## src/rtl/alu_writeback_pkg.sv

```systemverilog
// Shared definitions for the 8051 ALU writeback stage: opcode codes, selector
// encodings, PSW bit positions, FSM states and the flag-write mask.
package alu_writeback_pkg;

  localparam logic [4:0] OP_ADD  = 5'h00;
  localparam logic [4:0] OP_ADDC = 5'h01;
  localparam logic [4:0] OP_SUBB = 5'h02;
  localparam logic [4:0] OP_MUL  = 5'h03;
  localparam logic [4:0] OP_DIV  = 5'h04;
  localparam logic [4:0] OP_RRC  = 5'h05;
  localparam logic [4:0] OP_RLC  = 5'h06;
  localparam logic [4:0] OP_ORL  = 5'h07;
  localparam logic [4:0] OP_ANL  = 5'h08;
  localparam logic [4:0] OP_DA   = 5'h09;
  localparam logic [4:0] OP_XRL  = 5'h0a;
  localparam logic [4:0] OP_MOV  = 5'h0b;
  localparam logic [4:0] OP_INC  = 5'h0c;
  localparam logic [4:0] OP_DEC  = 5'h0d;

  typedef enum logic [1:0] {
    DEST_ACC   = 2'd0,
    DEST_RAM   = 2'd1,
    DEST_DPTR  = 2'd2,
    DEST_FLAGS = 2'd3
  } dest_e;

  typedef enum logic [1:0] {
    SFR_ACC = 2'd0,
    SFR_B   = 2'd1,
    SFR_PSW = 2'd2
  } sfr_e;

  localparam int PSW_CY = 7;
  localparam int PSW_AC = 6;
  localparam int PSW_OV = 2;
  localparam int PSW_P  = 0;

  typedef enum logic [1:0] {
    ST_IDLE   = 2'd0,
    ST_WB_A   = 2'd1,
    ST_WB_B   = 2'd2,
    ST_WB_MEM = 2'd3
  } wb_state_e;

  // cy_or: new CY is cy_in OR'd with the current CY (decimal adjust)
  typedef struct packed {
    logic cy_we;
    logic ac_we;
    logic ov_we;
    logic cy_clr;
    logic cy_or;
  } flag_mask_t;

endpackage

```

## src/rtl/alu_writeback_if.sv

```systemverilog
// Upstream ALU-result handshake into the writeback stage.
interface alu_writeback_if #(
  parameter int RAM_AW = 8
) ();
  logic              in_valid;
  logic              in_ready;
  logic [4:0]        alu_opcode;
  logic [1:0]        dest_sel;
  logic [RAM_AW-1:0] dest_addr;
  logic [7:0]        res_1;
  logic [7:0]        res_2;
  logic              cy_in;
  logic              ac_in;
  logic              ov_in;

  modport master (
    output in_valid, alu_opcode, dest_sel, dest_addr, res_1, res_2,
           cy_in, ac_in, ov_in,
    input  in_ready
  );

  modport slave (
    input  in_valid, alu_opcode, dest_sel, dest_addr, res_1, res_2,
           cy_in, ac_in, ov_in,
    output in_ready
  );
endinterface

```

## src/rtl/alu_wb_flagmask.sv

```systemverilog
// Decodes which PSW flags a result may update from its opcode and destination.
module alu_wb_flagmask
  import alu_writeback_pkg::*;
(
  input  logic [4:0]  opcode,
  input  logic [1:0]  dest_sel,
  output flag_mask_t  mask
);

  always_comb begin
    mask = '0;
    case (opcode)
      OP_ADD, OP_ADDC, OP_SUBB: begin
        mask.cy_we = 1'b1;
        mask.ac_we = 1'b1;
        mask.ov_we = 1'b1;
      end
      OP_MUL, OP_DIV: begin
        mask.cy_we  = 1'b1;
        mask.cy_clr = 1'b1;
        mask.ov_we  = 1'b1;
      end
      OP_RRC, OP_RLC: mask.cy_we = 1'b1;
      // Logic ops only touch CY when they target the carry bit itself
      OP_ORL, OP_ANL: mask.cy_we = (dest_sel == DEST_FLAGS);
      OP_DA: begin
        mask.cy_we = 1'b1;
        mask.cy_or = 1'b1;
      end
      default: ;
    endcase
  end

endmodule

```

## src/rtl/alu_writeback.sv

```systemverilog
// 8051 ALU writeback stage: commits results to ACC/B/DPTR/PSW or internal RAM.
// Optional macro ALU_WB_DIV0_TRAP_EN: DIV with overflow commits only PSW and pulses div0_trap.
module alu_writeback
  import alu_writeback_pkg::*;
#(
  parameter int RESET_SP_UNUSED = 0,
  parameter int RAM_AW          = 8
) (
  input  logic              clock,
  input  logic              reset,
  alu_writeback_if.slave    up,
  input  logic              sfr_wr_en,
  input  logic [1:0]        sfr_sel,
  input  logic [7:0]        sfr_data,
  output logic              ram_wr_en,
  output logic [RAM_AW-1:0] ram_wr_addr,
  output logic [7:0]        ram_wr_data,
  input  logic              ram_wr_ack,
  output logic [7:0]        acc_out,
  output logic [7:0]        b_out,
  output logic [7:0]        psw_out,
  output logic [15:0]       dptr_out,
`ifdef ALU_WB_DIV0_TRAP_EN
  output logic              div0_trap,
`endif
  output logic              retire
);

  if (RESET_SP_UNUSED != 0) begin : g_param_check
    $error("alu_writeback: RESET_SP_UNUSED is reserved and must be 0");
  end

  wb_state_e         state_q, state_d;
  logic [4:0]        op_q;
  logic [1:0]        dest_q;
  logic [RAM_AW-1:0] addr_q;
  logic [7:0]        r1_q, r2_q;
  logic              cy_q, ac_q, ov_q;
  logic [7:0]        acc_q, acc_d, b_q, b_d, psw_q, psw_d;
  logic [15:0]       dptr_q, dptr_d;
  flag_mask_t        mask;
  logic              trap;
  logic              accept;
  logic              two_byte;

  alu_wb_flagmask u_flagmask (
    .opcode   (op_q),
    .dest_sel (dest_q),
    .mask     (mask)
  );

`ifdef ALU_WB_DIV0_TRAP_EN
  assign trap      = (state_q == ST_WB_A) && (op_q == OP_DIV) && ov_q;
  assign div0_trap = trap;
`else
  assign trap = 1'b0;
`endif

  assign up.in_ready = (state_q == ST_IDLE);
  assign accept      = up.in_valid & up.in_ready;
  assign two_byte    = (op_q == OP_MUL) || (op_q == OP_DIV);

  always_comb begin
    state_d = state_q;
    acc_d   = acc_q;
    b_d     = b_q;
    psw_d   = psw_q;
    dptr_d  = dptr_q;
    retire  = 1'b0;

    // Software writes first so any writeback to the same target overrides them
    if (sfr_wr_en) begin
      case (sfr_sel)
        SFR_ACC: acc_d = sfr_data;
        SFR_B:   b_d   = sfr_data;
        SFR_PSW: psw_d = sfr_data;
        default: ;
      endcase
    end

    case (state_q)
      ST_IDLE: begin
        if (up.in_valid) state_d = ST_WB_A;
      end
      ST_WB_A: begin
        if (!trap) begin
          case (dest_q)
            DEST_ACC:  acc_d  = r1_q;
            DEST_DPTR: dptr_d = {r2_q, r1_q};
            default: ;
          endcase
        end
        if (mask.cy_we)
          psw_d[PSW_CY] = ~mask.cy_clr & (cy_q | (mask.cy_or & psw_q[PSW_CY]));
        if (mask.ac_we) psw_d[PSW_AC] = ac_q;
        if (mask.ov_we) psw_d[PSW_OV] = ov_q;
        if (!trap && two_byte && dest_q == DEST_ACC) begin
          state_d = ST_WB_B;
        end else if (!trap && dest_q == DEST_RAM) begin
          state_d = ST_WB_MEM;
        end else begin
          retire  = 1'b1;
          state_d = ST_IDLE;
        end
      end
      ST_WB_B: begin
        b_d     = r2_q;
        retire  = 1'b1;
        state_d = ST_IDLE;
      end
      ST_WB_MEM: begin
        if (ram_wr_ack) begin
          retire  = 1'b1;
          state_d = ST_IDLE;
        end
      end
      default: state_d = ST_IDLE;
    endcase

    psw_d[PSW_P] = ^acc_d;
  end

  always_ff @(posedge clock) begin
    if (reset) begin
      state_q <= ST_IDLE;
      acc_q   <= '0;
      b_q     <= '0;
      psw_q   <= '0;
      dptr_q  <= '0;
      op_q    <= '0;
      dest_q  <= '0;
      addr_q  <= '0;
      r1_q    <= '0;
      r2_q    <= '0;
      cy_q    <= 1'b0;
      ac_q    <= 1'b0;
      ov_q    <= 1'b0;
    end else begin
      state_q <= state_d;
      acc_q   <= acc_d;
      b_q     <= b_d;
      psw_q   <= psw_d;
      dptr_q  <= dptr_d;
      if (accept) begin
        op_q   <= up.alu_opcode;
        dest_q <= up.dest_sel;
        addr_q <= up.dest_addr;
        r1_q   <= up.res_1;
        r2_q   <= up.res_2;
        cy_q   <= up.cy_in;
        ac_q   <= up.ac_in;
        ov_q   <= up.ov_in;
      end
    end
  end

  assign ram_wr_en   = (state_q == ST_WB_MEM);
  assign ram_wr_addr = addr_q;
  assign ram_wr_data = r1_q;
  assign acc_out     = acc_q;
  assign b_out       = b_q;
  assign psw_out     = psw_q;
  assign dptr_out    = dptr_q;

endmodule

```

## src/flat_wrapper.sv

```systemverilog
// flat-port wrapper written by rule: the top's interface ports become plain ports
module alu_writeback_flat import alu_writeback_pkg::*;
#(
  parameter int RESET_SP_UNUSED = 0,
  parameter int RAM_AW          = 8
)
  (clock, reset, sfr_wr_en, sfr_sel, sfr_data, ram_wr_en, ram_wr_addr, ram_wr_data, ram_wr_ack, acc_out, b_out, psw_out, dptr_out, retire, up_in_valid, up_alu_opcode, up_dest_sel, up_dest_addr, up_res_1, up_res_2, up_cy_in, up_ac_in, up_ov_in, up_in_ready);
  alu_writeback_if #(.RAM_AW(RAM_AW)) up_i ();
  input  logic clock;
  input  logic reset;
  input  logic sfr_wr_en;
  input  logic [1:0] sfr_sel;
  input  logic [7:0] sfr_data;
  output logic ram_wr_en;
  output logic [RAM_AW-1:0] ram_wr_addr;
  output logic [7:0] ram_wr_data;
  input  logic ram_wr_ack;
  output logic [7:0] acc_out;
  output logic [7:0] b_out;
  output logic [7:0] psw_out;
  output logic [15:0] dptr_out;
  output logic retire;
  input wire logic [$bits(up_i.in_valid)-1:0] up_in_valid;
  input wire logic [$bits(up_i.alu_opcode)-1:0] up_alu_opcode;
  input wire logic [$bits(up_i.dest_sel)-1:0] up_dest_sel;
  input wire logic [$bits(up_i.dest_addr)-1:0] up_dest_addr;
  input wire logic [$bits(up_i.res_1)-1:0] up_res_1;
  input wire logic [$bits(up_i.res_2)-1:0] up_res_2;
  input wire logic [$bits(up_i.cy_in)-1:0] up_cy_in;
  input wire logic [$bits(up_i.ac_in)-1:0] up_ac_in;
  input wire logic [$bits(up_i.ov_in)-1:0] up_ov_in;
  output wire logic [$bits(up_i.in_ready)-1:0] up_in_ready;
  assign up_i.in_valid = up_in_valid;
  assign up_i.alu_opcode = up_alu_opcode;
  assign up_i.dest_sel = up_dest_sel;
  assign up_i.dest_addr = up_dest_addr;
  assign up_i.res_1 = up_res_1;
  assign up_i.res_2 = up_res_2;
  assign up_i.cy_in = up_cy_in;
  assign up_i.ac_in = up_ac_in;
  assign up_i.ov_in = up_ov_in;
  assign up_in_ready = up_i.in_ready;
  alu_writeback #(.RESET_SP_UNUSED(RESET_SP_UNUSED), .RAM_AW(RAM_AW)) u_core (.clock(clock), .reset(reset), .up(up_i), .sfr_wr_en(sfr_wr_en), .sfr_sel(sfr_sel), .sfr_data(sfr_data), .ram_wr_en(ram_wr_en), .ram_wr_addr(ram_wr_addr), .ram_wr_data(ram_wr_data), .ram_wr_ack(ram_wr_ack), .acc_out(acc_out), .b_out(b_out), .psw_out(psw_out), .dptr_out(dptr_out), .retire(retire));
endmodule
```

## config.mk

```make
export PLATFORM = ihp-sg13g2
export DESIGN_NAME = alu_writeback_flat
export DESIGN_NICKNAME = d
export VERILOG_FILES = /design/src/rtl/alu_writeback_pkg.sv /design/src/rtl/alu_writeback_if.sv /design/src/rtl/alu_wb_flagmask.sv /design/src/rtl/alu_writeback.sv /design/src/flat_wrapper.sv
export SDC_FILE = /design/constraint.sdc
export NUM_CORES = 1
export LEC_CHECK = 0
export ABC_AREA = 1
export BUFFER_PORTS_ARGS = -buffer_cell sg13g2_buf_2
export CAP_MARGIN = 0
export CELL_PAD_IN_SITES_DETAIL_PLACEMENT = 0
export CELL_PAD_IN_SITES_GLOBAL_PLACEMENT = 2
export CORE_ASPECT_RATIO = 0.9
export CORE_MARGIN = 20
export CORE_UTILIZATION = 33
export CTS_CLUSTER_SIZE = 7
export DETAILED_ROUTE_END_ITERATION = 8
export PLACE_DENSITY_LB_ADDON = 0.1
export SLEW_MARGIN = 20
export SYNTH_ARGS = -nofsm -noshare
export SYNTH_HDL_FRONTEND = slang
export SYNTH_SLANG_ARGS = --single-unit
```

## constraint.sdc

```tcl
create_clock -name clock -period 1.3 [get_ports clock]
set_input_delay 0.065 -clock clock [delete_from_list [all_inputs] [get_ports clock]]
set_output_delay 0.065 -clock clock [all_outputs]
set_load 0.05 [all_outputs]
```

Yosys cells after proc, flatten, opt, wreduce, memory -nomap -nowiden --
Cells that the tools add are included.
Storage, ports and cells: bits of input ports 49, output and inout port bits 59, word-level logic and storage cells 84, register bits 76
Cells by class: equal/unequal tests 19, bitwise logic cells 5, reductions and logical operators 18, multiplexer cells 28
Operators by type and width (number):
- 8-bit 2-to-1 mux | 9
- 5-bit by 3-bit equality test with 1-bit output, second input constant | 4
- 1-bit 2-to-1 mux | 11
- 2-bit equality test, second input constant | 5
- 5-bit by 2-bit equality test with 1-bit output, second input constant | 2
- 5-bit by 4-bit equality test with 1-bit output, second input constant | 2
- 2-bit 2-to-1 mux | 5
- 2-bit case mux with 4 select lines | 1
- 2-bit AND reduction | 4
- 8-bit OR reduction | 1
- 8-bit parity | 1
- 2-bit by 1-bit equality test with 1-bit output, second input constant | 3
- 2-bit logical NOT | 3
- 5-bit by 1-bit equality test with 1-bit output, second input constant | 1
- 5-bit logical NOT | 1
- 5-bit OR reduction | 1
- 2-bit nonzero test | 2
- 2-bit OR reduction | 2
- 1-bit AND | 3
- 1-bit case mux with 3 select lines | 1
- 3-bit OR reduction | 1
- 2-bit by 1-bit inequality test with 1-bit output, second input constant | 1
- 2-bit inequality test, second input constant | 1
- 1-bit case mux with 2 select lines | 1
- other kinds (4) | 4

Logic depth before layout (Yosys ltp) --
depth after elaboration 7, depth in mapped cells 15, depth with buffers taken out 14

Modules after synthesis --
Synthesis repeated with hierarchy kept, for this count alone.
Unflattened totals: cell total of the unflattened synthesis 473, area, all modules 7047.1 µm²
Modules (own cells, without submodules):
- alu_writeback | cells an instance 448, area an instance 6820.3 µm², times used 1
- alu_wb_flagmask | cells an instance 25, area an instance 226.8 µm², times used 1

Worst setup path after synthesis --
No wires, ideal clock.
path kind register to register, from register u_core.state_q[0], to register u_core.ac_q, required time 1.176 ns, library setup time 0.124 ns, clock period less this slack 1.306 ns, stages on the path, launching flop included 6, path buffers 2, setup slack -0.006 ns, data arrival time 1.182 ns, cells stage by stage dfrbpq_1 nor2_1 nand2_1 buf_1 buf_1 a21oi_1
Between the ends: word-level cells in the longest chain between the ends 2
Ends and longest elaborated chain:
- from (decl) | RTL line alu_writeback.sv:33 | wb_state_e state_q, state_d;
- from (signal assigned) | RTL line alu_writeback.sv:139 | state_q <= state_d;
- 2-bit logical NOT | RTL line alu_writeback.sv:59 | assign up.in_ready = (state_q == ST_IDLE);
- via up_in_ready | RTL line flat_wrapper.sv:32 | output wire logic [$bits(up_i.in_ready)-1:0] up_in_ready;
- 1-bit AND | RTL line alu_writeback.sv:60 | assign accept = up.in_valid & up.in_ready;
- to (signal assigned) | RTL line alu_writeback.sv:151 | ac_q <= up.ac_in;
- to (decl) | RTL line alu_writeback.sv:38 | logic cy_q, ac_q, ov_q;
The timed path passes the listed nets, and every way through them passes these cells. A chain may end at the register's enable or synchronous reset.

Worst setup path in the final report --
from register u_core.state_q[0], to register u_core.psw_q[0] (netlist: u_core.psw_out[0])
Between the ends: word-level cells in the longest chain between the ends 3
Ends and longest elaborated chain:
- 2-bit by 1-bit equality test with 1-bit output | RTL line alu_writeback.sv:81 | case (state_q)
- 8-bit 2-to-1 mux | RTL line alu_writeback.sv:81
- 8-bit parity | RTL line alu_writeback.sv:120 | psw_d[PSW_P] = ^acc_d;
- to (signal assigned) | RTL line alu_writeback.sv:142 | psw_q <= psw_d;
- to (decl) | RTL line alu_writeback.sv:39 | logic [7:0] acc_q, acc_d, b_q, b_d, psw_q, psw_d;
No other way between the ends.

==> summary.md <==
| Metric | Value |
|---|---|
| Status | `complete, but fails checks` |
| Violated checks | `max-fanout violations` |
| Max-fanout violation count | `1` |
| Starting Density | `0.3404` |
| Antenna cells | `0` |
| Post-detailed-route wirelength per cell | `23.15 µm` |
| Startpoint of the most critical register-to-register path | `u_core.state_q[0]` |
| Maximum ir drop on the vdd rail | `11.54 mV` |
| Placement Rows | `35` |
| Cell taking the most area after synthesis | `sg13g2_dfrbpq_1` |
| Detailed placer's ending HPWL | `13480 µm` |
| Routed Metal2 length | `9222 µm` |
| PwrDens | `698.8 nW/µm²` |
| Hold wc startpoint | `sfr_data[6]` |
| Sinks on the clock net | `76` |
| Actual slew at the worst max-slew pin | `0.2008 ns` |
| Clock-pin transition on the worst setup and hold timing paths | `0.03 ns` |
| Slew Viols, Final | `0` |
| Required @ worst endpoint | `1.47 ns` |
| Post-route cell area | `9996 µm²` |
| Metal3 wire length | `7346 µm` |
| Average cell area after synthesis | `15.10 µm²` |
| Final critical path time including I/O delays and setup | `1.189 ns` |
| Top cells by area in the synthesized netlist | `sg13g2_dfrbpq_1 55%, sg13g2_a21oi_1 11%, sg13g2_o21ai_1 9.1%` |
| Critical path peak fanout | `5` |
| Clk_skew | `0.008022 ns` |
| Number of design-rule violations left by the first detailed-router iteration | `107` |
| Finish-stage setup viols | `0` |
| Share of final-layout standard cells stronger than drive strength 1 | `0.2170` |
| H-Tree Level Count | `4` |
| Clock Latency Late Sink | `0.29 ns` |
| Wire length of the first global-routing pass | `25010 µm` |
| Root buffer cell | `sg13g2_buf_8` |
| Most common cell after layout, fill and taps aside | `sg13g2_buf_2` |
| Number of flip-flops and latches in the synthesized netlist | `76` |
| Vertical extent of the die | `176.3 µm` |
| Number of input and output port buffers inserted | `107` |
| Number of search-and-repair iterations in the first detailed-routing pass | `4` |
| Area of the core | `20000 µm²` |
| Type of element launching the critical path | `register` |
| Max-cap viol count | `0` |
| Die area | `33740 µm²` |
| Post-layout net count | `766` |
| Number of primary I/O pins | `108` |
| CTS max path bufs | `2` |
| Layout overhead on the synthesized area | `46.79%` |
| Most frequent cells in the layout | `111 x sg13g2_buf_2, 80 x sg13g2_a21oi_1, 76 x sg13g2_tiehi, 75 x sg13g2_dfrbpq_1, 71 x sg13g2_inv_1` |
| Final wirelength | `16640 µm` |
| WL Metal4 | `74 µm` |
| Worst Setup End Kind | `register` |
| Cts bufs inserted | `17` |
| Count of filler cells inserted in the layout | `1218` |
| Global-route total usage across every layer | `0.06741` |
| Number of global-route vias before repair | `3760` |
| Final RePlAce weighted congestion | `0.5254` |
| Post-route DRC | `0` |
| Post-synthesis instance area | `6809 µm²` |
| Static leakage | `685.0 nW` |
| Kind of critical path | `register to register` |
| Setup WS pre-CTS | `-0.01206 ns` |
| Pin count of the biggest net entering global routing | `17` |
| Placed Instance Area | `8508 µm²` |
| Total power | `6.985 mW` |
| Overall via count from detail_route | `3528` |
| Period utilization | `0.9144` |
| Post-synthesis sequential area ratio | `0.5468` |
| Max Fclk | `841.2 MHz` |
| Worst setup path start | `u_core.state_q[0]` |
| Initial antenna violation count | `0` |
| Remaining number of nets flagged by the antenna check after routing | `0` |
| Cell variety after synth | `26` |
| Total grt overflow | `0` |
| Worst hold-check path type | `primary input to register` |
| Final worst-path setup slack | `0.1113 ns` |
| Arr. time, crit path | `1.36 ns` |
| Taps Inserted | `0` |
| Final hold violations | `0` |
| Floorplan die width | `191.4 µm` |
| Number of cells produced by synthesis | `451` |
| Worst max-slew margin expressed relative to the limit | `0.9199` |
| Area share of the leading cell type in the synthesized netlist | `0.5468` |
| TritonCTS clock tree | `done` |
| Via density | `4.907` |
| Synthesis warning total | `1` |
where the power goes:
part / switching (mW) / internal [mW]
sequential: 0.0665 / 3.38
clock: 0.776 / 1.85
combinational: 0.576 / 0.340
total: 1.42 / 5.57
what timing repair did:
item | 4_1_cts | 5_1_grt
hold buffers | 38 | 1
setup buffers | 1 | 0
pin swaps | 0 | 3
endpoints found under the setup margin | 1 | 3
hold endpoints to repair | 40 | 1
gates resized for setup | 0 | 11
final cells by class:
type                            count  area, µm²  share of cell area
Clock buffer                       17      749.3             0.07497
Tie cell                           76      551.6             0.05518
Clock inverter                      4      21.77            0.002178
Inverter                           69      386.5             0.03866
Sequential cell                    76       3725              0.3727
Timing Repair Buffer              196       2056              0.2057
Multi-Input combinational cell    281       2506              0.2507
worst max-delay path, stage by stage, from the launching register on:
cell and delay [ns]:
sg13g2_dfrbpq_2 0.20, sg13g2_inv_4 0.03, sg13g2_nor2_2 0.05, sg13g2_nand3_1 0.07, sg13g2_buf_4 0.10, sg13g2_buf_2 0.10
sg13g2_nand3_1 0.07, sg13g2_nand2_2 0.07, sg13g2_nand2_1 0.05, sg13g2_nand2_1 0.08, sg13g2_nand2_1 0.05, sg13g2_nand2_1 0.05
sg13g2_nand2_1 0.04, sg13g2_nand2_1 0.05, sg13g2_nor2b_1 0.05
per-stage QoR:
step | hold slack, ns | cells | util | setup TNS, ns
after floorplan | 0.1208 | 526 | - | 0
after global placement | 0.2554 | 657 | 0.4249 | 0
after detailed placement | 0.2488 | 658 | 0.4253 | -0.01206
after CTS | 0.0001986 | 718 | 0.4956 | 0
after global routing | 0.004006 | 719 | 0.4997 | -0.02723
final | 0.006986 | 719 | 0.4997 | 0
Yosys cell counts:
master,n
sg13g2_a21oi_1,80
sg13g2_dfrbpq_1,76
sg13g2_o21ai_1,68
sg13g2_inv_1,67
sg13g2_nand2_1,62
sg13g2_nor2_1,27
sg13g2_buf_1,20
sg13g2_nand3_1,15
sg13g2_nand2_2,9
sg13g2_xnor2_1,6
sg13g2_a221oi_1,2
sg13g2_buf_8,2
sg13g2_inv_4,2
sg13g2_nand2b_1,2
sg13g2_nor2_2,2
sg13g2_a21oi_2,1
sg13g2_and3_1,1
sg13g2_buf_2,1
sg13g2_buf_4,1
sg13g2_nand4_1,1
sg13g2_nor2b_1,1
sg13g2_nor3_1,1
sg13g2_nor3_2,1
sg13g2_nor4_1,1
sg13g2_tiehi,1
sg13g2_xor2_1,1
flip-flops by register name, indices dropped and copies added, names as in the netlist, 2 cells and up:
register / flops
u_core.r2_q: 8
u_core.ram_wr_data: 8
u_core.acc_out: 8
u_core.b_out: 8
u_core.dest_q: 2
u_core.op_q: 5
u_core.ram_wr_addr: 8
u_core.dptr_out: 16
u_core.psw_out: 8
u_core.state_q: 2
path summary, 6_finish.rpt:
| check | to | slack, ns | depth (start not counted) |
|---|---|---|---|
| hold / removal | u_core.psw_out[6] | 0.007 | 3 |
| setup reg to reg | u_core.psw_out[0] | 0.11 | 14 |
| setup / recovery | u_core.psw_out[0] | 0.11 | 14 |
| hold reg to reg | u_core.dptr_out[0] | 0.28 | 2 |
logic make-up after synthesis:
| logic type | share of synthesized area |
|---|---|
| AOI/OAI and AO/OA | 0.2036 |
| and+or+nand+nor | 0.1452 |
| buffers and inverters | 0.08846 |
| DFF | 0.5468 |
| xor gates and xnor gates | 0.01492 |
| other | 0.001066 |
per-layer routing:
layer	up-vias	global-route usage	share of wire
Metal1	1983	-	-
Metal2	1523	0.1665	0.55
Metal3	22	0.1095	0.44
Metal4	0	0	0.0044
Metal5	-	0	0
Power figures use the tool's default switching activity.
